This run uses the IHP SG13G2 PDK with a modified .lib file. The gates' delay, capacitance and power values were changed, so the results differ from those of the original IHP SG13G2. The other PDK files (.lef, .gds, wire RC) are unchanged.

===== src/rtl/pinwheel_lsu_pkg.sv =====
// pinwheel_lsu_pkg: shared types for the pinwheel load/store unit.
// Size and state enums, byte-mask constants and the byte-mask helper.
package pinwheel_lsu_pkg;

  typedef enum logic [1:0] {
    SIZE_B   = 2'd0,
    SIZE_H   = 2'd1,
    SIZE_W   = 2'd2,
    SIZE_RSV = 2'd3
  } size_e;

  typedef enum logic [2:0] {
    IDLE  = 3'd0,
    LD    = 3'd1,
    LD_LO = 3'd2,
    LD_HI = 3'd3,
    ST_HI = 3'd4
  } state_e;

  localparam logic [7:0] BM_B = 8'h01;
  localparam logic [7:0] BM_H = 8'h03;
  localparam logic [7:0] BM_W = 8'h0F;

  // Lane mask across two adjacent words; bits 7:4 are the next word.
  function automatic logic [7:0] byte_mask(
    input size_e      s,
    input logic [1:0] off
  );
    logic [7:0] m;
    case (s)
      SIZE_B:  m = BM_B;
      SIZE_H:  m = BM_H;
      SIZE_W:  m = BM_W;
      default: m = 8'h00;
    endcase
    return m << off;
  endfunction

endpackage


===== src/rtl/lsu_load_align.sv =====
// lsu_load_align: shifts a 64-bit load window by the byte offset and
// truncates/extends to the access size. Ports: i_win, i_off, i_size,
// i_signed in; o_data out. Purely combinational.
module lsu_load_align
  import pinwheel_lsu_pkg::*;
(
  input  logic [63:0] i_win,
  input  logic [1:0]  i_off,
  input  size_e       i_size,
  input  logic        i_signed,
  output logic [31:0] o_data
);

  logic [31:0] w_sh;

  assign w_sh = 32'(i_win >> {i_off, 3'b000});

  always_comb begin
    o_data = '0;
    unique case (i_size)
      SIZE_B:   o_data = {{24{i_signed & w_sh[7]}}, w_sh[7:0]};
      SIZE_H:   o_data = {{16{i_signed & w_sh[15]}}, w_sh[15:0]};
      SIZE_W:   o_data = w_sh;
      SIZE_RSV: o_data = '0;
    endcase
  end

endmodule


===== src/rtl/pinwheel_lsu.sv =====
// pinwheel_lsu: CPU request -> word RAM load/store unit with byte masks.
// Ports: req_* handshake in, rsp_* pulse out, mem_* RAM side.
// LSU_MISALIGNED_EN: split word-crossing accesses; otherwise they fault.
module pinwheel_lsu
  import pinwheel_lsu_pkg::*;
#(
  parameter int ADDR_BITS = 10
) (
  input  logic                 clock,
  input  logic                 reset_n,
  input  logic                 req_valid,
  output logic                 req_ready,
  input  logic [ADDR_BITS-1:0] req_addr,
  input  logic                 req_wr,
  input  logic [1:0]           req_size,
  input  logic                 req_signed,
  input  logic [31:0]          req_wdata,
  output logic                 rsp_valid,
  output logic [31:0]          rsp_data,
  output logic                 rsp_fault,
  output logic [ADDR_BITS-3:0] mem_raddr,
  input  logic [31:0]          mem_rdata,
  output logic [ADDR_BITS-3:0] mem_waddr,
  output logic [31:0]          mem_wdata,
  output logic [3:0]           mem_wmask,
  output logic                 mem_wren
);

  localparam int AW = ADDR_BITS - 2;

  state_e               r_state;
  logic [ADDR_BITS-1:0] r_addr;
  size_e                r_size;
  logic                 r_signed;
  logic                 r_rsp_valid;
  logic [31:0]          r_rsp_data;
  logic                 r_rsp_fault;

  size_e       w_size;
  logic [1:0]  w_off;
  logic [AW-1:0] w_w;
  logic [AW-1:0] w_rw;
  logic [7:0]  w_bm;
  logic        w_mis;
  logic        w_fault;
  logic [31:0] w_wlo;
  logic [63:0] w_win;
  logic [31:0] w_ldata;

`ifdef LSU_MISALIGNED_EN
  logic [31:0] r_whi;
  logic [3:0]  r_mhi;
  logic [31:0] r_lo;
  logic [63:0] w_wide;
`endif

  assign w_size = size_e'(req_size);
  assign w_off  = req_addr[1:0];
  assign w_w    = req_addr[ADDR_BITS-1:2];
  assign w_rw   = r_addr[ADDR_BITS-1:2];
  assign w_bm   = byte_mask(w_size, w_off);
  assign w_mis  = |w_bm[7:4];

`ifdef LSU_MISALIGNED_EN
  assign w_fault = (w_size == SIZE_RSV);
  // Upper half of the shifted store data is the second-word payload.
  assign w_wide  = {32'b0, req_wdata} << {w_off, 3'b000};
  assign w_wlo   = w_wide[31:0];
  assign w_win   = (r_state == LD_HI) ? {mem_rdata, r_lo}
                                      : {32'b0, mem_rdata};
`else
  assign w_fault = (w_size == SIZE_RSV) | w_mis;
  assign w_wlo   = req_wdata << {w_off, 3'b000};
  assign w_win   = {32'b0, mem_rdata};
`endif

  assign req_ready = (r_state == IDLE);
  assign rsp_valid = r_rsp_valid;
  assign rsp_data  = r_rsp_data;
  assign rsp_fault = r_rsp_fault;

  lsu_load_align u_align (
    .i_win    (w_win),
    .i_off    (r_addr[1:0]),
    .i_size   (r_size),
    .i_signed (r_signed),
    .o_data   (w_ldata)
  );

  always_comb begin
    mem_raddr = w_w;
    mem_waddr = w_w;
    mem_wdata = w_wlo;
    mem_wmask = w_bm[3:0];
    mem_wren  = 1'b0;
    case (r_state)
      IDLE: mem_wren = req_valid & req_wr & ~w_fault;
`ifdef LSU_MISALIGNED_EN
      LD_LO: mem_raddr = w_rw + AW'(1);
      ST_HI: begin
        mem_waddr = w_rw + AW'(1);
        mem_wdata = r_whi;
        mem_wmask = r_mhi;
        mem_wren  = 1'b1;
      end
`endif
      default: begin
        mem_raddr = w_rw;
        mem_waddr = w_rw;
      end
    endcase
  end

  always_ff @(posedge clock or negedge reset_n) begin
    if (!reset_n) begin
      r_state     <= IDLE;
      r_addr      <= '0;
      r_size      <= SIZE_B;
      r_signed    <= 1'b0;
      r_rsp_valid <= 1'b0;
      r_rsp_data  <= '0;
      r_rsp_fault <= 1'b0;
`ifdef LSU_MISALIGNED_EN
      r_whi       <= '0;
      r_mhi       <= '0;
      r_lo        <= '0;
`endif
    end else begin
      r_rsp_valid <= 1'b0;
      r_rsp_data  <= '0;
      r_rsp_fault <= 1'b0;
      case (r_state)
        IDLE: begin
          if (req_valid) begin
            r_addr   <= req_addr;
            r_size   <= w_size;
            r_signed <= req_signed;
`ifdef LSU_MISALIGNED_EN
            r_whi    <= w_wide[63:32];
            r_mhi    <= w_bm[7:4];
`endif
            if (w_fault) begin
              r_rsp_valid <= 1'b1;
              r_rsp_fault <= 1'b1;
            end else if (req_wr) begin
`ifdef LSU_MISALIGNED_EN
              if (w_mis) r_state <= ST_HI;
              else r_rsp_valid <= 1'b1;
`else
              r_rsp_valid <= 1'b1;
`endif
            end else begin
`ifdef LSU_MISALIGNED_EN
              if (w_mis) r_state <= LD_LO;
              else r_state <= LD;
`else
              r_state <= LD;
`endif
            end
          end
        end
        LD: begin
          r_rsp_valid <= 1'b1;
          r_rsp_data  <= w_ldata;
          r_state     <= IDLE;
        end
`ifdef LSU_MISALIGNED_EN
        LD_LO: begin
          r_lo    <= mem_rdata;
          r_state <= LD_HI;
        end
        LD_HI: begin
          r_rsp_valid <= 1'b1;
          r_rsp_data  <= w_ldata;
          r_state     <= IDLE;
        end
        ST_HI: begin
          r_rsp_valid <= 1'b1;
          r_state     <= IDLE;
        end
`endif
        default: r_state <= IDLE;
      endcase
    end
  end

endmodule


===== config.mk =====
export PLATFORM = ihp-sg13g2
export DESIGN_NAME = pinwheel_lsu
export DESIGN_NICKNAME = d
export VERILOG_FILES = /design/src/rtl/pinwheel_lsu_pkg.sv /design/src/rtl/lsu_load_align.sv /design/src/rtl/pinwheel_lsu.sv
export SDC_FILE = /design/constraint.sdc
export NUM_CORES = 1
export LEC_CHECK = 0
export BUFFER_PORTS_ARGS = -buffer_cell sg13g2_buf_1
export CAP_MARGIN = 20
export CORE_AREA = 18 18 198 112
export CTS_BUF_LIST = sg13g2_buf_16
export CTS_CLUSTER_DIAMETER = 40
export DETAILED_ROUTE_END_ITERATION = 8
export DIE_AREA = 0 0 216 130
export LIB_FILES = /design/modified/sg13g2_stdcell_typ_1p20V_25C.lib
export PLACE_DENSITY = 0.67
export SLEW_MARGIN = 20
export SYNTH_ARGS = -nofsm -noshare
export SYNTH_HDL_FRONTEND = slang
export SYNTH_HIERARCHICAL = 1
export SYNTH_SLANG_ARGS = --single-unit

===== constraint.sdc =====
create_clock -name clock -period 1.92 [get_ports clock]
set_input_delay 0.192 -clock clock [delete_from_list [all_inputs] [get_ports clock]]
set_output_delay 0.192 -clock clock [all_outputs]
set_load 0.005 [all_outputs]

===== ihp-sg13g2_excerpts/config.mk =====
# Some lines of ihp-sg13g2/config.mk
# A value set with ?= is a default, which the design's own settings replace.
export DONT_USE_CELLS += \
sg13g2_lgcp_1 \
sg13g2_sighold \
sg13g2_slgcp_1 \
sg13g2_dfrbp_2
export IO_PLACER_V ?= Metal2
export IO_PLACER_H ?= Metal3
export MIN_ROUTING_LAYER    ?= Metal2
export MAX_ROUTING_LAYER    ?= Metal5

===== ihp-sg13g2_excerpts/tech.lef =====
# Some lines of ihp-sg13g2/lef/sg13g2_tech.lef
LAYER Metal1
  TYPE ROUTING ;
  DIRECTION HORIZONTAL ;
  PITCH 0.42 ;
  WIDTH 0.16 ;
END Metal1
LAYER Metal2
  TYPE ROUTING ;
  DIRECTION VERTICAL ;
  PITCH 0.48 ;
  WIDTH 0.20 ;
END Metal2
LAYER Metal3
  TYPE ROUTING ;
  DIRECTION HORIZONTAL ;
  PITCH 0.42 ;
  WIDTH 0.20 ;
END Metal3
LAYER Metal4
  TYPE ROUTING ;
  DIRECTION VERTICAL ;
  PITCH 0.48 ;
  WIDTH 0.20 ;
END Metal4
LAYER Metal5
  TYPE ROUTING ;
  DIRECTION HORIZONTAL ;
  PITCH 0.42 ;
  WIDTH 0.20 ;
END Metal5
# Some lines of ihp-sg13g2/lef/sg13g2_stdcell.lef
SITE CoreSite
  CLASS CORE ;
  SIZE 0.48 BY 3.78 ;
END CoreSite

===== ihp-sg13g2_excerpts/setRC.tcl =====
# Some lines of ihp-sg13g2/setRC.tcl
# kohm/um and pF/um, for estimates until the routed wires are extracted.
set_layer_rc -layer Metal2 -resistance 2.53519E-03 -capacitance 1.69121E-04
set_layer_rc -layer Metal3 -resistance 1.54329E-03 -capacitance 1.82832E-04
set_layer_rc -layer Metal4 -resistance 6.31424E-04 -capacitance 1.66454E-04
set_layer_rc -layer Metal5 -resistance 6.84051E-04 -capacitance 8.57431E-05
set_wire_rc -signal -resistance 2.07259E-03 -capacitance 1.73072E-04
set_wire_rc -clock -resistance 2.48603E-03 -capacitance 1.44812E-04

===== ihp-sg13g2_excerpts/modified/cells.lib =====
/* modified .lib: these are not the original PDK's values */
/* An excerpt, not the whole library; the values are the modified ones that the flow read. It holds,
   for a selection of cell families, the type with the most total area after synthesis of run 1. It
   also covers part of the worst setup path after synthesis of run 1. Delay tables are given for
   some arcs of that path, cut to the rows and columns near its slews and loads. Of an arc's
   conditions, only those that set its delay on the path are kept. Further tables are examples, with
   their first few index points only. Everything else is left out. */
/* /design/modified/sg13g2_stdcell_typ_1p20V_25C.lib (modified) */
library (sg13g2_stdcell_typ_1p20V_25C) {
  delay_model : table_lookup;
  capacitive_load_unit (1,pf);
  leakage_power_unit : "1pW";
  time_unit : "1ns";
  voltage_unit : "1V";
  nom_voltage : 1.2;
  power_lut_template (POWER_7x7ds1) {
    variable_1 : input_transition_time;
    variable_2 : total_output_net_capacitance;
  }
  lu_table_template (TIMING_DELAY_7x7ds1) {
    variable_1 : input_net_transition;
    variable_2 : total_output_net_capacitance;
  }
  power_lut_template (passive_POWER_7x1ds1) {
    variable_1 : input_transition_time;
  }
  cell (sg13g2_a21o_1) {
    area : 12.7008;
    cell_leakage_power : 129.803;
    pin (X) {
      direction : "output";
      function : "((A1*A2)+B1)";
      timing () {
        related_pin : "A2";
        timing_sense : positive_unate;
        timing_type : combinational;
        when : "!B1";
        cell_fall (TIMING_DELAY_7x7ds1) {
          index_1 ("0.0186, 0.0966");
          index_2 ("0.001, 0.0234");
          values ( \
            "0.083459, 0.136977", \
            "0.109397, 0.163462" \
          );
        }
      }
    }
    pin (A1) {
      direction : "input";
      capacitance : 0.00271758;
      rise_capacitance : 0.00270998;
      fall_capacitance : 0.00272519;
    }
    pin (A2) {
      direction : "input";
      capacitance : 0.00280734;
      rise_capacitance : 0.00285139;
      fall_capacitance : 0.00276328;
    }
    pin (B1) {
      direction : "input";
      capacitance : 0.00263163;
      rise_capacitance : 0.00269596;
      fall_capacitance : 0.00256731;
    }
  }
  cell (sg13g2_and2_1) {
    area : 9.072;
    cell_leakage_power : 148.619;
    pin (X) {
      direction : "output";
      function : "(A*B)";
      timing () {
        related_pin : "B";
        timing_sense : positive_unate;
        timing_type : combinational;
        cell_fall (TIMING_DELAY_7x7ds1) {
          index_1 ("0.0186, 0.0966");
          index_2 ("0.001, 0.0234");
          values ( \
            "0.0632881, 0.121504", \
            "0.100287, 0.159668" \
          );
        }
      }
      internal_power () {
        related_pin : "B";
        rise_power (POWER_7x7ds1) {
          index_1 ("0.0186, 0.0966");
          index_2 ("0.001, 0.0234");
          values ( \
            "0.00699273, 0.00735288", \
            "0.00677211, 0.00709452" \
          );
        }
      }
    }
    pin (A) {
      direction : "input";
      capacitance : 0.00251713;
      rise_capacitance : 0.00251893;
      fall_capacitance : 0.00251533;
    }
    pin (B) {
      direction : "input";
      capacitance : 0.00251076;
      rise_capacitance : 0.0025636;
      fall_capacitance : 0.00245791;
    }
  }
  cell (sg13g2_buf_4) {
    area : 14.5152;
    pin (X) {
      direction : "output";
      function : "A";
      timing () {
        related_pin : "A";
        timing_sense : positive_unate;
        timing_type : combinational;
        cell_fall (TIMING_DELAY_7x7ds1) {
          index_1 ("0.0186, 0.0966");
          index_2 ("0.001, 0.0936, 0.156");
          values ( \
            "0.0599468, 0.12158, 0.155577", \
            "0.0958513, 0.158453, 0.1926" \
          );
        }
      }
    }
    pin (A) {
      direction : "input";
      capacitance : 0.00492386;
      rise_capacitance : 0.00513274;
      fall_capacitance : 0.004715;
    }
  }
  cell (sg13g2_buf_8) {
    area : 23.5872;
    cell_leakage_power : 990.547;
    pin (X) {
      direction : "output";
      function : "A";
    }
    pin (A) {
      direction : "input";
      capacitance : 0.0113925;
      rise_capacitance : 0.0115828;
      fall_capacitance : 0.0112022;
    }
  }
  cell (sg13g2_dfrbpq_1) {
    area : 48.9888;
    cell_leakage_power : 709.617;
    pin (Q) {
      direction : "output";
      function : "IQ";
      timing () {
        related_pin : "CLK";
        timing_sense : non_unate;
        timing_type : rising_edge;
        cell_rise (TIMING_DELAY_7x7ds1) {
          index_1 ("0.0186, 0.0966");
          index_2 ("0.039, 0.0648");
          values ( \
            "0.22779, 0.289598", \
            "0.260695, 0.322196" \
          );
        }
      }
    }
    pin (CLK) {
      direction : "input";
      capacitance : 0.00268659;
      rise_capacitance : 0.00288027;
      fall_capacitance : 0.00246063;
      internal_power () {
        rise_power (passive_POWER_7x1ds1) {
          index_1 ("0.0186, 0.0966");
          values ( \
            "0.0138085, 0.0133256" \
          );
        }
      }
    }
    pin (D) {
      direction : "input";
      capacitance : 0.00137703;
      rise_capacitance : 0.00136724;
      fall_capacitance : 0.00138683;
    }
    pin (RESET_B) {
      direction : "input";
      capacitance : 0.00493406;
      rise_capacitance : 0.00494369;
      fall_capacitance : 0.00492603;
    }
    ff (IQ,IQN) {
      clear : "RESET_B'";
      clocked_on : "CLK";
      next_state : "D";
    }
  }
  cell (sg13g2_inv_1) {
    area : 5.4432;
    cell_leakage_power : 62.3732;
    pin (Y) {
      direction : "output";
      function : "!(A)";
      timing () {
        related_pin : "A";
        timing_sense : negative_unate;
        timing_type : combinational;
        cell_rise (TIMING_DELAY_7x7ds1) {
          index_1 ("0.0186, 0.0966");
          index_2 ("0.001, 0.0234, 0.039");
          values ( \
            "0.0201534, 0.083199, 0.125574", \
            "0.0390367, 0.124831, 0.168895" \
          );
        }
      }
    }
    pin (A) {
      direction : "input";
      capacitance : 0.00401443;
      rise_capacitance : 0.00408688;
      fall_capacitance : 0.00394199;
    }
  }
  cell (sg13g2_mux2_2) {
    area : 19.9584;
    pin (X) {
      direction : "output";
      function : "(!S*A0)+(S*A1)";
      timing () {
        related_pin : "A1";
        timing_sense : positive_unate;
        timing_type : combinational;
        cell_fall (TIMING_DELAY_7x7ds1) {
          index_1 ("0.0186, 0.0966");
          index_2 ("0.001, 0.0468");
          values ( \
            "0.0971905, 0.170656", \
            "0.124749, 0.198504" \
          );
        }
      }
    }
    pin (A0) {
      direction : "input";
      capacitance : 0.0026612;
      rise_capacitance : 0.00269909;
      fall_capacitance : 0.0026233;
    }
    pin (A1) {
      direction : "input";
      capacitance : 0.00276026;
      rise_capacitance : 0.00279828;
      fall_capacitance : 0.00272223;
    }
    pin (S) {
      direction : "input";
      capacitance : 0.00484049;
      rise_capacitance : 0.00488506;
      fall_capacitance : 0.00479592;
    }
  }
  cell (sg13g2_mux4_1) {
    area : 38.1024;
    cell_leakage_power : 427.777;
    pin (X) {
      direction : "output";
      function : "(A0*(!S0*!S1))+(A1*(S0*!S1))+(A2*(!S0*S1))+(A3*(S0*S1))";
      timing () {
        related_pin : "S0";
        timing_sense : negative_unate;
        timing_type : combinational;
        when : "(A2 * !A3 * S1)";
        cell_fall (TIMING_DELAY_7x7ds1) {
          index_1 ("0.0966, 0.174");
          index_2 ("0.001, 0.0234");
          values ( \
            "0.194575, 0.261642", \
            "0.215539, 0.282532" \
          );
        }
      }
      internal_power () {
        related_pin : "S1";
        rise_power (POWER_7x7ds1) {
          index_1 ("0.0186, 0.0966");
          index_2 ("0.001, 0.0234");
          values ( \
            "0.00929559, 0.00966959", \
            "0.00966234, 0.0101153" \
          );
        }
      }
    }
    pin (A0) {
      direction : "input";
      capacitance : 0.0026711;
      rise_capacitance : 0.00271284;
      fall_capacitance : 0.00262936;
    }
    pin (A1) {
      direction : "input";
      capacitance : 0.00264935;
      rise_capacitance : 0.00268853;
      fall_capacitance : 0.00261018;
    }
    pin (A2) {
      direction : "input";
      capacitance : 0.00266981;
      rise_capacitance : 0.00270989;
      fall_capacitance : 0.00262973;
    }
    pin (A3) {
      direction : "input";
      capacitance : 0.0027291;
      rise_capacitance : 0.00276805;
      fall_capacitance : 0.00269013;
    }
    pin (S0) {
      direction : "input";
      capacitance : 0.00791883;
      rise_capacitance : 0.00943743;
      fall_capacitance : 0.00640022;
    }
    pin (S1) {
      direction : "input";
      capacitance : 0.00481733;
      rise_capacitance : 0.00487037;
      fall_capacitance : 0.00476429;
    }
  }
  cell (sg13g2_nand2_1) {
    area : 7.2576;
    cell_leakage_power : 131.618;
    pin (Y) {
      direction : "output";
      function : "!(A*B)";
      timing () {
        related_pin : "A";
        timing_sense : negative_unate;
        timing_type : combinational;
        cell_rise (TIMING_DELAY_7x7ds1) {
          index_1 ("0.0186, 0.0966, 0.174");
          index_2 ("0.001, 0.0234, 0.039");
          values ( \
            "0.0211277, 0.0807801, 0.120989", \
            "0.0406462, 0.120447, 0.162091", \
            "0.0503867, 0.151876, 0.198494" \
          );
        }
      }
    }
    pin (A) {
      direction : "input";
      capacitance : 0.00337654;
      rise_capacitance : 0.00342534;
      fall_capacitance : 0.00332774;
    }
    pin (B) {
      direction : "input";
      capacitance : 0.0034844;
      rise_capacitance : 0.00362236;
      fall_capacitance : 0.00334643;
    }
  }
  cell (sg13g2_nor2b_1) {
    area : 9.072;
    cell_leakage_power : 190.177;
    pin (Y) {
      direction : "output";
      function : "!(A+!B_N)";
      timing () {
        related_pin : "A";
        timing_sense : negative_unate;
        timing_type : combinational;
        cell_rise (TIMING_DELAY_7x7ds1) {
          index_1 ("0.0186, 0.0966");
          index_2 ("0.001, 0.0234");
          values ( \
            "0.0377945, 0.179854", \
            "0.0623319, 0.217595" \
          );
        }
      }
    }
    pin (A) {
      direction : "input";
      capacitance : 0.00350818;
      rise_capacitance : 0.00359686;
      fall_capacitance : 0.0034195;
    }
    pin (B_N) {
      direction : "input";
      capacitance : 0.00271912;
      rise_capacitance : 0.00275536;
      fall_capacitance : 0.00268289;
    }
  }
  cell (sg13g2_o21ai_1) {
    area : 9.072;
    cell_leakage_power : 201.358;
    pin (Y) {
      direction : "output";
      function : "!((A1+A2)*B1)";
      timing () {
        related_pin : "A1";
        timing_sense : negative_unate;
        timing_type : combinational;
        cell_rise (TIMING_DELAY_7x7ds1) {
          index_1 ("0.0186, 0.0966, 0.174");
          index_2 ("0.001, 0.0234");
          values ( \
            "0.0748625, 0.250462", \
            "0.10679, 0.286756", \
            "0.12755, 0.317817" \
          );
        }
      }
    }
    pin (A1) {
      direction : "input";
      capacitance : 0.00465274;
      rise_capacitance : 0.00478057;
      fall_capacitance : 0.00452491;
    }
    pin (A2) {
      direction : "input";
      capacitance : 0.00461003;
      rise_capacitance : 0.00486801;
      fall_capacitance : 0.00435205;
    }
    pin (B1) {
      direction : "input";
      capacitance : 0.00442929;
      rise_capacitance : 0.00455348;
      fall_capacitance : 0.0043051;
    }
  }
  cell (sg13g2_or2_1) {
    area : 9.072;
    cell_leakage_power : 147.066;
    pin (X) {
      direction : "output";
      function : "(A+B)";
      timing () {
        related_pin : "A";
        timing_sense : positive_unate;
        timing_type : combinational;
        cell_rise (TIMING_DELAY_7x7ds1) {
          index_1 ("0.0186, 0.0966, 0.174");
          index_2 ("0.001, 0.0234");
          values ( \
            "0.0620034, 0.134575", \
            "0.102883, 0.176031", \
            "0.129247, 0.20335" \
          );
        }
      }
    }
    pin (A) {
      direction : "input";
      capacitance : 0.00338219;
      rise_capacitance : 0.00336924;
      fall_capacitance : 0.00339512;
    }
    pin (B) {
      direction : "input";
      capacitance : 0.00314705;
      rise_capacitance : 0.00321808;
      fall_capacitance : 0.00307602;
    }
  }
  cell (sg13g2_tielo) {
    area : 7.2576;
    cell_leakage_power : 57.848;
    pin (L_LO) {
      direction : "output";
      function : "0";
    }
  }
  cell (sg13g2_xor2_1) {
    area : 14.5152;
    cell_leakage_power : 214.388;
    pin (X) {
      direction : "output";
      function : "(A^B)";
      timing () {
        related_pin : "A";
        timing_sense : non_unate;
        timing_type : combinational;
        cell_rise (TIMING_DELAY_7x7ds1) {
          index_1 ("0.0186, 0.0966, 0.174");
          index_2 ("0.001, 0.0234");
          values ( \
            "0.0669479, 0.21736", \
            "0.0995671, 0.255094", \
            "0.119529, 0.286858" \
          );
        }
      }
    }
    pin (A) {
      direction : "input";
      capacitance : 0.00689432;
      rise_capacitance : 0.00697638;
      fall_capacitance : 0.00681226;
    }
    pin (B) {
      direction : "input";
      capacitance : 0.00616273;
      rise_capacitance : 0.00626012;
      fall_capacitance : 0.00606534;
    }
  }
}

# results with the modified .lib
### Use of the excerpt's cells after synthesis of run 1

Instances and area:

| cell type | count | area of all instances (µm²) |
|---|---|---|
| dfrbpq_1 | 48 | 2351.5 |
| mux4_1 | 39 | 1486.0 |
| and2_1 | 66 | 598.8 |
| a21o_1 | 25 | 317.5 |
| buf_8 | 7 | 165.1 |
| nand2_1 | 15 | 108.9 |
| nor2b_1 | 12 | 108.9 |
| o21ai_1 | 9 | 81.6 |
| buf_4 | 4 | 58.1 |
| mux2_2 | 1 | 20.0 |
| inv_1 | 3 | 16.3 |
| xor2_1 | 1 | 14.5 |
| or2_1 | 1 | 9.1 |
| tielo | 1 | 7.3 |
| other types (14) | 94 | 1061.4 |
| all cells | 326 | 6404.8 |

### Worst setup path after synthesis of run 1, arc by arc

OpenSTA, ideal clock, no wires.

| launch | value |
|---|---|
| kind | reg-to-reg |
| launch clock arrival | 0.0000 ns |

Arc by arc:

| cell type | arc | edge in and out | input slew (ns) | fanout | output load (pF) | cell delay (ns) | arrival at the output (ns) |
|---|---|---|---|---|---|---|---|
| dfrbpq_1 | CLK -> Q | rise -> rise | 0.0000 | 7 | 0.0426 | 0.2287 | 0.2287 |
| mux4_1 | S0 -> X | rise -> fall | 0.1550 | 1 | 0.0027 | 0.2155 | 0.4442 |
| mux2_2 | A1 -> X | fall -> fall | 0.0324 | 7 | 0.0213 | 0.1346 | 0.5789 |
| buf_4 | A -> X | fall -> fall | 0.0531 | 10 | 0.0276 | 0.0937 | 0.6725 |
| a21o_1 | A2 -> X | fall -> fall | 0.0353 | 1 | 0.0025 | 0.0925 | 0.7650 |
| and2_1 | B -> X | fall -> fall | 0.0217 | 1 | 0.0014 | 0.0658 | 0.8308 |

| at the end point | value |
|---|---|
| arrival | 0.8308 ns |
| required time | 1.8185 ns |
| setup slack | 0.9877 ns |

# results with the modified .lib
==> run metrics, run 1 <==
RSZ-0062 raised after global routing=no; die area=between 0.02 and 0.03 sq mm; Most Frequent Cell on Critical Path=buf_1; CTS max path bufs=2; Fmax achieved=around 0.77 GHz; register-to-register setup slack=680 ps; # Taps=0; ant diodes=0; max-cap viol count=0; register share of total power=51.6%; Leak=between 500 and 600 nW; Slowest-stage cell, CP=nor2b_2; root buf cell=buf_16; status=finished clean; Post-CTS Setup Bufs=0; drt pass-1 iters=4; Tcrit/Tclk final=67.64%; VDD IR-drop max=4.745 mV; CTS tree=built; slew margin rel.=84.28%; via count=3177; cell with the most instances after synthesis=and2_1; NetSw=between 0.0006 and 0.0007 W; Die Y=130 microns; drt drc=0; Starting Density=39.33%; switch share=19.44%; Sum Neg Setup Slack=0 ps; # setup viols final=0; CP Buf/Inv Count=4; Syn Area/Cell=19.65 sq um; number of CTS-inserted buffers=9; Setup crit start kind=primary input; Critical Path RT=between 1500 and 2000 ps; PD cells=~420 mW/mm^2; kind of critical path=primary input to output port; Crit path max-delay family=buffers and inverters; Synth area leaders=dfrbpq_1 (37%), mux4_1 (23%), and2_1 (9.3%), mux2_1 (6.8%), a21o_1 (5.0%); power share of the combinational group=21.8%; # nets final=roughly 650; Clock Latency Late Sink=170 ps; post-CTS resize count=0; Via-to-Cell Ratio=around 5.6; slowest stage delay, CP=~220 ps; clock share of power=about a quarter; clock sinks=48; critical-path maximum fanout=8; initial drt markers=140; Yosys warning total=4; Final Hold Fails=0; clk slew on worst S/H paths=20 ps; Worst Hold Class=primary input to flip-flop; routed len/inst=30.25 microns; Least-Margin Pin Slew=394.3 ps; proportion of netlist area held by the largest area contributor=36.71%; Hold WS=203.4 ps; Pint=about 0.0028 W; Setup Skew=4.035 ps; grt ovf=0; Synth Flop Type=dfrbpq_1; max-fanout violation count=0; Tmin final=1299 ps; Post-synth top cells=and2_1 (66), dfrbpq_1 (48), mux4_1 (39); initial antenna violation count=0; # rows=24; share of the yosys chip area belonging to registers=36.71%; I/O Pins=169; core box area=~0.016 sq mm; Cell Chain, Critical Path=buf_1, buf_1, buf_1, nor2b_2, nand2_1, o21ai_1, buf_1; Post-Syn Area=0.006405 sq mm; count of buffers from port buffering=168; Die Span X=216 microns; share of cells above drive strength 1=2.832%; cts-stage hold buffer count=0; Synth area leader=dfrbpq_1; Post-DRT Antenna Nets=0; Pins Over Slew Limit=0; synth unique cells=28; number of global-route vias before repair=between 3000 and 4000; Area Overhead vs Synth=30.03%; first-pass GRT wire length=~26000 microns; CP endpoint kind=output port; largest net degree at the start of global routing=9; #FFs+latches synth=48; gpl congestion=0.5640; Tot GR Track Use=around 8%; Detailed Route WL=~17000 microns; post-DP HPWL=14820 microns; Crit path arrival time=roughly 1100 ps; Syn Inst Count=326; H-tree depth=3
==> kinds of logic (layout without fill, tap and decap cells) <==
logic type	after synthesis	after routing	share of synthesized area (%)
other	1	49	0.1133
xor gates and xnor gates	1	1	0.2266
buffers and inverters	37	228	6.544
and+or+nand+nor	118	118	16.40
DFF	48	48	36.71
AOI/OAI and AO/OA	57	57	9.688
muxes	64	64	30.31
==> area by class of cell <==
cell class | instances | area, sq um
tie cells | 49 | 355.6
inverters | 3 | 16.33
clock buffers | 9 | 408.2
multi-input cells | 240 | 3627
repair buffers | 216 | 1569
fillers | 961 | 7958
flip-flops and latches | 48 | 2351
==> worst paths after layout <==
check,to,cells past startpoint,startpoint
worst max-delay path,mem_wdata[17],7,req_addr[0]
min in group asynchronous,rsp_data[6]$_DFF_PN0_,1,reset_n
worst min register to register,r_addr[3]$_DFFE_PN0P_,1,r_addr[3]$_DFFE_PN0P_
worst max register to register,rsp_data[25]$_DFF_PN0_,7,r_addr[1]$_DFFE_PN0P_
max in group asynchronous,rsp_data[25]$_DFF_PN0_,3,reset_n
worst min-delay path,r_signed$_DFFE_PN0P_,2,req_signed
==> layer usage <==
layer	vias to the layer above	routed length [microns]	GRT usage, %
Metal3	37	7622	12.75
Metal5	-	0	0
Metal2	1468	9302	19.68
Metal4	0	167	0
Metal1	1672	-	-
==> cells in the final DEF, fill, tap and decap left out <==
cell / n
buf_1: 215
and2_1: 66
tielo: 49
dfrbpq_1: 48
mux4_1: 39
a21o_1: 25
mux2_1: 24
a21oi_1: 20
nand2_1: 15
nor2b_1: 12
nor2_1: 11
o21ai_1: 9
buf_16: 9
nand2b_1: 5
inv_1: 3
nor2b_2: 3
a221oi_1: 2
or2_1: 1
nor2_2: 1
nor3_1: 1
a22oi_1: 1
nand2b_2: 1
and4_1: 1
mux2_2: 1
xor2_1: 1
and3_1: 1
buf_2: 1
==> registers in the layout, summed over array words and instances, names as in the netlist <==
name / flops
r_signed: 1
r_size: 2
rsp_data: 32
r_addr: 10
r_state: 1
rsp_valid: 1
rsp_fault: 1
==> power groups by stage <==
stage / combinational [W] / clock, W / sequential, W
after global placement: 0.000745 / 0 / 0.00181
after CTS: 0.000766 / 0.000940 / 0.00180
after global routing: 0.000827 / 0.000977 / 0.00181
after floorplan: 0.000567 / 0 / 0.00181
final: 0.000763 / 0.000931 / 0.00180
after detailed placement: 0.000762 / 0 / 0.00182
==> worst register-to-register path, stage by stage (launching register included) <==
cell	delay (ps)
dfrbpq_1	190
buf_2	170
buf_1	170
mux4_1	130
mux2_2	110
buf_1	150
a21o_1	130
and2_1	80
==> stage by stage <==
stage | power, W | setup WS [ps] | std cells | util [%] | area [sq um]
6_report | 0.003497 | 621.3 | 565 | 51.14 | 8328
5_1_grt | 0.003613 | 566.9 | 565 | 51.14 | 8328
4_1_cts | 0.003509 | 633.4 | 565 | 51.14 | 8328
3_5_place_dp | 0.002577 | 637.8 | 556 | 48.63 | 7920
3_3_place_gp | 0.002559 | 712.9 | 556 | 48.63 | 7920
2_1_floorplan | 0.002375 | 987.7 | 374 | - | 6753
Power figures use the tool's default switching activity.
==> inputs of run 2 (changes only) <==
--- a/config.mk
+++ b/config.mk
@@ -13,7 +13,7 @@
 export DETAILED_ROUTE_END_ITERATION = 8
 export DIE_AREA = 0 0 216 130
 export LIB_FILES = /design/modified/sg13g2_stdcell_typ_1p20V_25C.lib
-export PLACE_DENSITY = 0.67
+export PLACE_DENSITY = 0.7
 export SLEW_MARGIN = 20
 export SYNTH_ARGS = -nofsm -noshare
 export SYNTH_HDL_FRONTEND = slang
==> constraint.sdc (replaced) <==
create_clock -name clock -period 1.05 [get_ports clock]
set_input_delay 0.105 -clock clock [delete_from_list [all_inputs] [get_ports clock]]
set_output_delay 0.105 -clock clock [all_outputs]
set_load 0.005 [all_outputs]
# results with the modified .lib
==> run metrics, run 2 (same netlist as run 1, synthesis figures left out) <==
VDD IR-drop max=7.723 mV; Layout Cells excl Fill=577; commonest non-fill, non-tap cells in the layout=buf_1 (208), and2_1 (66), tielo (49); Detailed Route WL=17380 microns; multi-input logic area=0.003627 sq mm; Pins Over Slew Limit=0; number of CTS-inserted buffers=9; grt ovf=0; Worst Hold Class=primary input to flip-flop; # rows=24; min-delay src=req_signed; Tmin final=989.9 ps; root buf cell=buf_16; post-layout util=52.86%; register-to-register setup slack=60 ps; share of cells above drive strength 1=6.412%; Slowest-stage cell, CP=dfrbpq_2; PD cells=750.1 mW/mm^2; Area Overhead vs Synth=34.42%; Setup crit start kind=flip-flop; Clock Latency Late Sink=170 ps; Crit path arrival time=1060 ps; clock share of power=between 20% and 30%; CP Buf/Inv Count=2; max reg flops=32; count of buffers from port buffering=168; Cell Chain, Critical Path=buf_2, mux2_2, buf_1, a21o_1, and2_1; critical-path maximum fanout=8; CTS max path bufs=2; routed len/inst=30.12 microns; I/O Pins=around 170; via count=~3200; Placed Cells=568; Hold Path Depth=2; Die Y=130 microns; # nets final=660; Worst R2R Path Depth=5; post-DP HPWL=14930 microns; Leak=564.8 nW; initial drt markers=171; Fmax achieved=1.010 GHz; # setup viols final=0; status=finished clean; Post-DRT Antenna Nets=0; largest net degree at the start of global routing=9; Die Span X=216 microns; hold path endpoint=r_signed$_DFFE_PN0P_; # Taps=0; ant diodes=0; power share of the combinational group=22.7%; Critical Path RT=approximately 1100 ps; Pint=roughly 0.0052 W; Setup Skew=3.363 ps; CP endpoint kind=flip-flop; Starting Density=just under 40%; switch share=19.31%; die area=0.02808 sq mm; R2R Path Start=r_addr[0]$_DFFE_PN0P_; power consumption=0.006458 W; gpl congestion=about 0.55; clock sinks=48; # fillers=918; Crit path max-delay family=buffers and inverters; Via-to-Cell Ratio=5.607; drt pass-1 iters=4; initial antenna violation count=0; register area=~0.0024 sq mm; Post-CTS Setup Bufs=0; slew margin rel.=91.31%; CTS tree=built; post-CTS resize count=2; leading cell type in the layout, fill and taps excluded=buf_1; slowest stage delay, CP=approximately 220 ps; drt drc=0; core box area=roughly 0.016 sq mm; RSZ-0062 raised after global routing=no; register share of total power=51.1%; clk slew on worst S/H paths=about 20 ps; max-cap viol count=0; cts-stage hold buffer count=0; max-fanout violation count=0; Least-Margin Pin Slew=218.0 ps; kind of critical path=flip-flop to flip-flop; Final Hold Fails=0; H-tree depth=3; reg-to-reg endpoint=rsp_data[17]$_DFF_PN0_; NetSw=0.001247 W; Tcrit/Tclk final=between 90% and 100%; Tot GR Track Use=8.113%; first-pass GRT wire length=26220 microns; number of global-route vias before repair=between 3000 and 4000
[run 2: routing by layer]
metal | global-route usage (%) | wire length (microns) | vias up
Metal1 | - | - | 1700
Metal2 | 18.83 | 8888 | 1500
Metal3 | 14.14 | 8256 | 35
Metal4 | 0 | 237 | 0
Metal5 | 0 | 0 | -
[run 2: worst max path at each step]
stage | from | end | slack [ps] | cells past startpoint
6_report | r_addr[0]$_DFFE_PN0P_ | rsp_data[17]$_DFF_PN0_ | 60 | 5
5_1_grt | r_state[0]$_DFFE_PN0P_ | mem_waddr[5] | 10 | 3
4_1_cts | r_size[0]$_DFFE_PN0P_ | rsp_data[17]$_DFF_PN0_ | 20 | 5
3_5_place_dp | r_addr[0]$_DFFE_PN0P_ | rsp_data[25]$_DFF_PN0_ | -20 | 5
3_3_place_gp | r_addr[0]$_DFFE_PN0P_ | rsp_data[30]$_DFF_PN0_ | 20 | 5
2_1_floorplan | r_size[0]$_DFFE_PN0P_ | rsp_data[20]$_DFF_PN0_ | 120 | 5
[run 2: final cells by class]
type	count	share of cell area, %
Multi-Input combinational cell	240	42.13
Sequential cell	48	27.36
Timing Repair Buffer	228	21.45
Clock buffer	9	4.742
Tie cell	49	4.131
Inverter	3	0.1897
[run 2: power by group through the flow]
| stage | clock (W) | sequential [W] | combinational, W |
|---|---|---|---|
| floorplan | 0 | 0.00331 | 0.00104 |
| global placement | 0 | 0.00332 | 0.00144 |
| detailed placement | 0 | 0.00332 | 0.00146 |
| CTS | 0.00172 | 0.00330 | 0.00147 |
| global route | 0.00178 | 0.00331 | 0.00158 |
| finish | 0.00169 | 0.00330 | 0.00146 |
[run 2: through the flow]
step	TNS [ps]	worst slack, ps	hold slack [ps]	cell area (sq um)
final	0	60.13	101.2	8609
after global placement	0	16.08	259.6	8196
after global routing	0	13.50	98.89	8609
after detailed placement	-97.74	-17.17	262.4	8196
after CTS	0	15.82	93.43	8608
after floorplan	0	117.7	188.4	6753
==> inputs of run 3 (changes only) <==
--- a/config.mk
+++ b/config.mk
@@ -5,15 +5,16 @@
 export SDC_FILE = /design/constraint.sdc
 export NUM_CORES = 1
 export LEC_CHECK = 0
+export ABC_AREA = 1
 export BUFFER_PORTS_ARGS = -buffer_cell sg13g2_buf_1
 export CAP_MARGIN = 20
-export CORE_AREA = 18 18 198 112
+export CORE_AREA = 18 18 201 113
 export CTS_BUF_LIST = sg13g2_buf_16
 export CTS_CLUSTER_DIAMETER = 40
 export DETAILED_ROUTE_END_ITERATION = 8
-export DIE_AREA = 0 0 216 130
+export DIE_AREA = 0 0 219 131
 export LIB_FILES = /design/modified/sg13g2_stdcell_typ_1p20V_25C.lib
-export PLACE_DENSITY = 0.7
+export PLACE_DENSITY = 0.69
 export SLEW_MARGIN = 20
 export SYNTH_ARGS = -nofsm -noshare
 export SYNTH_HDL_FRONTEND = slang
# results with the modified .lib
==> run metrics, run 3 <==
Tot GR Track Use=8.339%; power share of the combinational group=19.4%; # Taps=0; synth unique cells=24; clock share of power=between 20% and 30%; number of CTS-inserted buffers=9; Post-DRT Antenna Nets=0; Least-Margin Pin Slew=241.5 ps; commonest non-fill, non-tap cells in the layout=buf_1 (220), nand2_1 (184), a21oi_1 (73); Critical Path RT=~1100 ps; slew margin rel.=90.37%; gpl congestion=0.5983; Starting Density=about 40%; Post-Syn Area=0.006597 sq mm; Fmax achieved=approximately 1 GHz; cell with the most instances after synthesis=nand2_1; Setup crit start kind=flip-flop; die area=roughly 0.029 sq mm; clock sinks=48; Die Span X=between 200 and 250 microns; Detailed Route WL=17670 microns; Cell Chain, Critical Path=inv_4, buf_2, buf_2, nand2_1, nand2_1, nand3_1, nand2_1, nand2_1, inv_1; number of global-route vias before repair=4407; grt ovf=0; Worst Hold Class=primary input to flip-flop; CTS tree=built; routed len/inst=21.44 microns; register share of total power=53.2%; initial antenna violation count=0; Pins Over Slew Limit=0; PD cells=707.0 mW/mm^2; Post-synth top cells=nand2_1 (184), a21oi_1 (73), nand3_1 (66); slowest stage delay, CP=190 ps; Synth Flop Type=dfrbpq_1; max-cap viol count=0; share of cells above drive strength 1=around 6.3%; Syn Inst Count=571; via count=around 4200; core box area=0.01655 sq mm; leading cell type in the layout, fill and taps excluded=buf_1; Setup Skew=5.933 ps; #FFs+latches synth=48; Syn Area/Cell=11.55 sq um; root buf cell=buf_16; critical-path maximum fanout=8; # rows=24; Via-to-Cell Ratio=5.106; count of buffers from port buffering=roughly 170; Tmin final=985.3 ps; Synth area leader=dfrbpq_1; post-layout util=a little over half; clk slew on worst S/H paths=20 ps; # nets final=907; CP endpoint kind=flip-flop; Most Frequent Cell on Critical Path=nand2_1; first-pass GRT wire length=around 28000 microns; max reg flops=32; Tcrit/Tclk final=93.84%; drt drc=0; Final Hold Fails=0; H-tree depth=3; Clock Latency Late Sink=170 ps; RSZ-0062 raised after global routing=yes; I/O Pins=169; Slowest-stage cell, CP=dfrbpq_2; switch share=22.80%; proportion of netlist area held by the largest area contributor=35.65%; largest net degree at the start of global routing=9; status=finished clean; Leak=559.5 nW; Sum Neg Setup Slack=0 ps; Die Y=131 microns; drt pass-1 iters=4; initial drt markers=267; Pint=between 0.004 and 0.005 W; VDD IR-drop max=10.88 mV; Crit path arrival time=1060 ps; CTS max path bufs=2; NetSw=0.001426 W; power consumption=0.006252 W; ant diodes=0; # fillers=between 1000 and 1500; # setup viols final=0; post-DP HPWL=14750 microns; share of the yosys chip area belonging to registers=35.65%; kind of critical path=flip-flop to flip-flop; Yosys warning total=4; Synth area leaders=dfrbpq_1 (36%), nand2_1 (20%), a21oi_1 (10%), nand3_1 (9.1%), inv_1 (5.4%); Area Overhead vs Synth=34.05%; max-fanout violation count=0
==> run 3: changes by cell type in the layout (fill, tap and decap cells not counted), sizes merged, moves of 15 or more <==
cell	previous run	this run
a21o	25	1
a21oi	20	74
and2	66	0
buf	237	259
inv	3	69
mux2	25	1
mux4	39	0
nand2	15	187
nand3	0	66
nor2	12	27
o21ai	9	25
==> run 3: worst paths after layout <==
| path | to | startpoint | slack [ps] | depth (start not counted) |
|---|---|---|---|---|
| worst max-delay path | rsp_data[10]$_DFF_PN0_ | r_addr[0]$_DFFE_PN0P_ | 60 | 9 |
| worst min-delay path | r_signed$_DFFE_PN0P_ | req_signed | 100 | 2 |
| worst max register to register | rsp_data[10]$_DFF_PN0_ | r_addr[0]$_DFFE_PN0P_ | 60 | 9 |
| worst min register to register | r_addr[9]$_DFFE_PN0P_ | r_addr[9]$_DFFE_PN0P_ | 270 | 2 |
| max in group asynchronous | rsp_data[28]$_DFF_PN0_ | reset_n | 490 | 2 |
| min in group asynchronous | rsp_data[29]$_DFF_PN0_ | reset_n | 280 | 1 |
==> run 3: layout make-up <==
class	instances	area [sq um]	share of cell area, %
inverters	69	395.5	4.473
multi-input cells	408	3393	38.37
flip-flops and latches	48	2355	26.63
clock buffers	9	408.2	4.616
tie cells	40	290.3	3.283
repair buffers	250	2001	22.63
==> run 3: metrics by stage <==
stage / cells / hold WS (ps) / setup WS [ps] / area [sq um]
5_1_grt: 824 / 88.96 / 0.09837 / 8843
3_5_place_dp: 810 / 263.9 / 5.329 / 8354
4_1_cts: 819 / 85.81 / 3.449 / 8767
2_1_floorplan: 610 / 184.4 / 68.36 / 6880
6_report: 824 / 103.9 / 64.68 / 8843
3_3_place_gp: 810 / 261.3 / 40.10 / 8354
==> run 3: timing repair <==
item | 4_1_cts | 5_1_grt
pin swaps | 0 | 2
endpoints found under the setup margin | 12 | 41
setup buffers | 0 | 5
gates cloned | 0 | 0
hold buffers | 0 | 0
resized for setup | 2 | 12
==> run 3: power groups by stage <==
| stage | sequential (W) | combinational (W) | clock, W |
|---|---|---|---|
| finish | 0.00333 | 0.00121 | 0.00171 |
| global route | 0.00334 | 0.00138 | 0.00183 |
| CTS | 0.00333 | 0.00119 | 0.00175 |
| detailed placement | 0.00334 | 0.00119 | 0 |
| global placement | 0.00334 | 0.00118 | 0 |
| floorplan | 0.00334 | 0.000740 | 0 |
==> run 3: logic make-up after synthesis <==
| kind of cell | after synthesis | share of synthesized area, % |
|---|---|---|
| AND/OR/NAND/NOR | 299 | 35.95 |
| buffers and inverters | 114 | 12.82 |
| AO/OA/AOI/OAI | 108 | 15.21 |
| flip-flops | 48 | 35.65 |
| multiplexers | 1 | 0.2750 |
| other | 1 | 0.1100 |
==> run 3: per-layer routing <==
metal   up-vias  track usage [%]  routed length [microns]
Metal5        -                0                       13
Metal3       88            13.45                     7809
Metal2     1805            20.72                     9405
Metal1     2312                -                        -
Metal4        2                0                      439
==> run 3: worst max-delay path, delay by kind of cell (launching register included) <==
kind / cells / cell delay, ps
and+or+nand+nor: 5 / 360
buffers and inverters: 4 / 340
DFF: 1 / 190
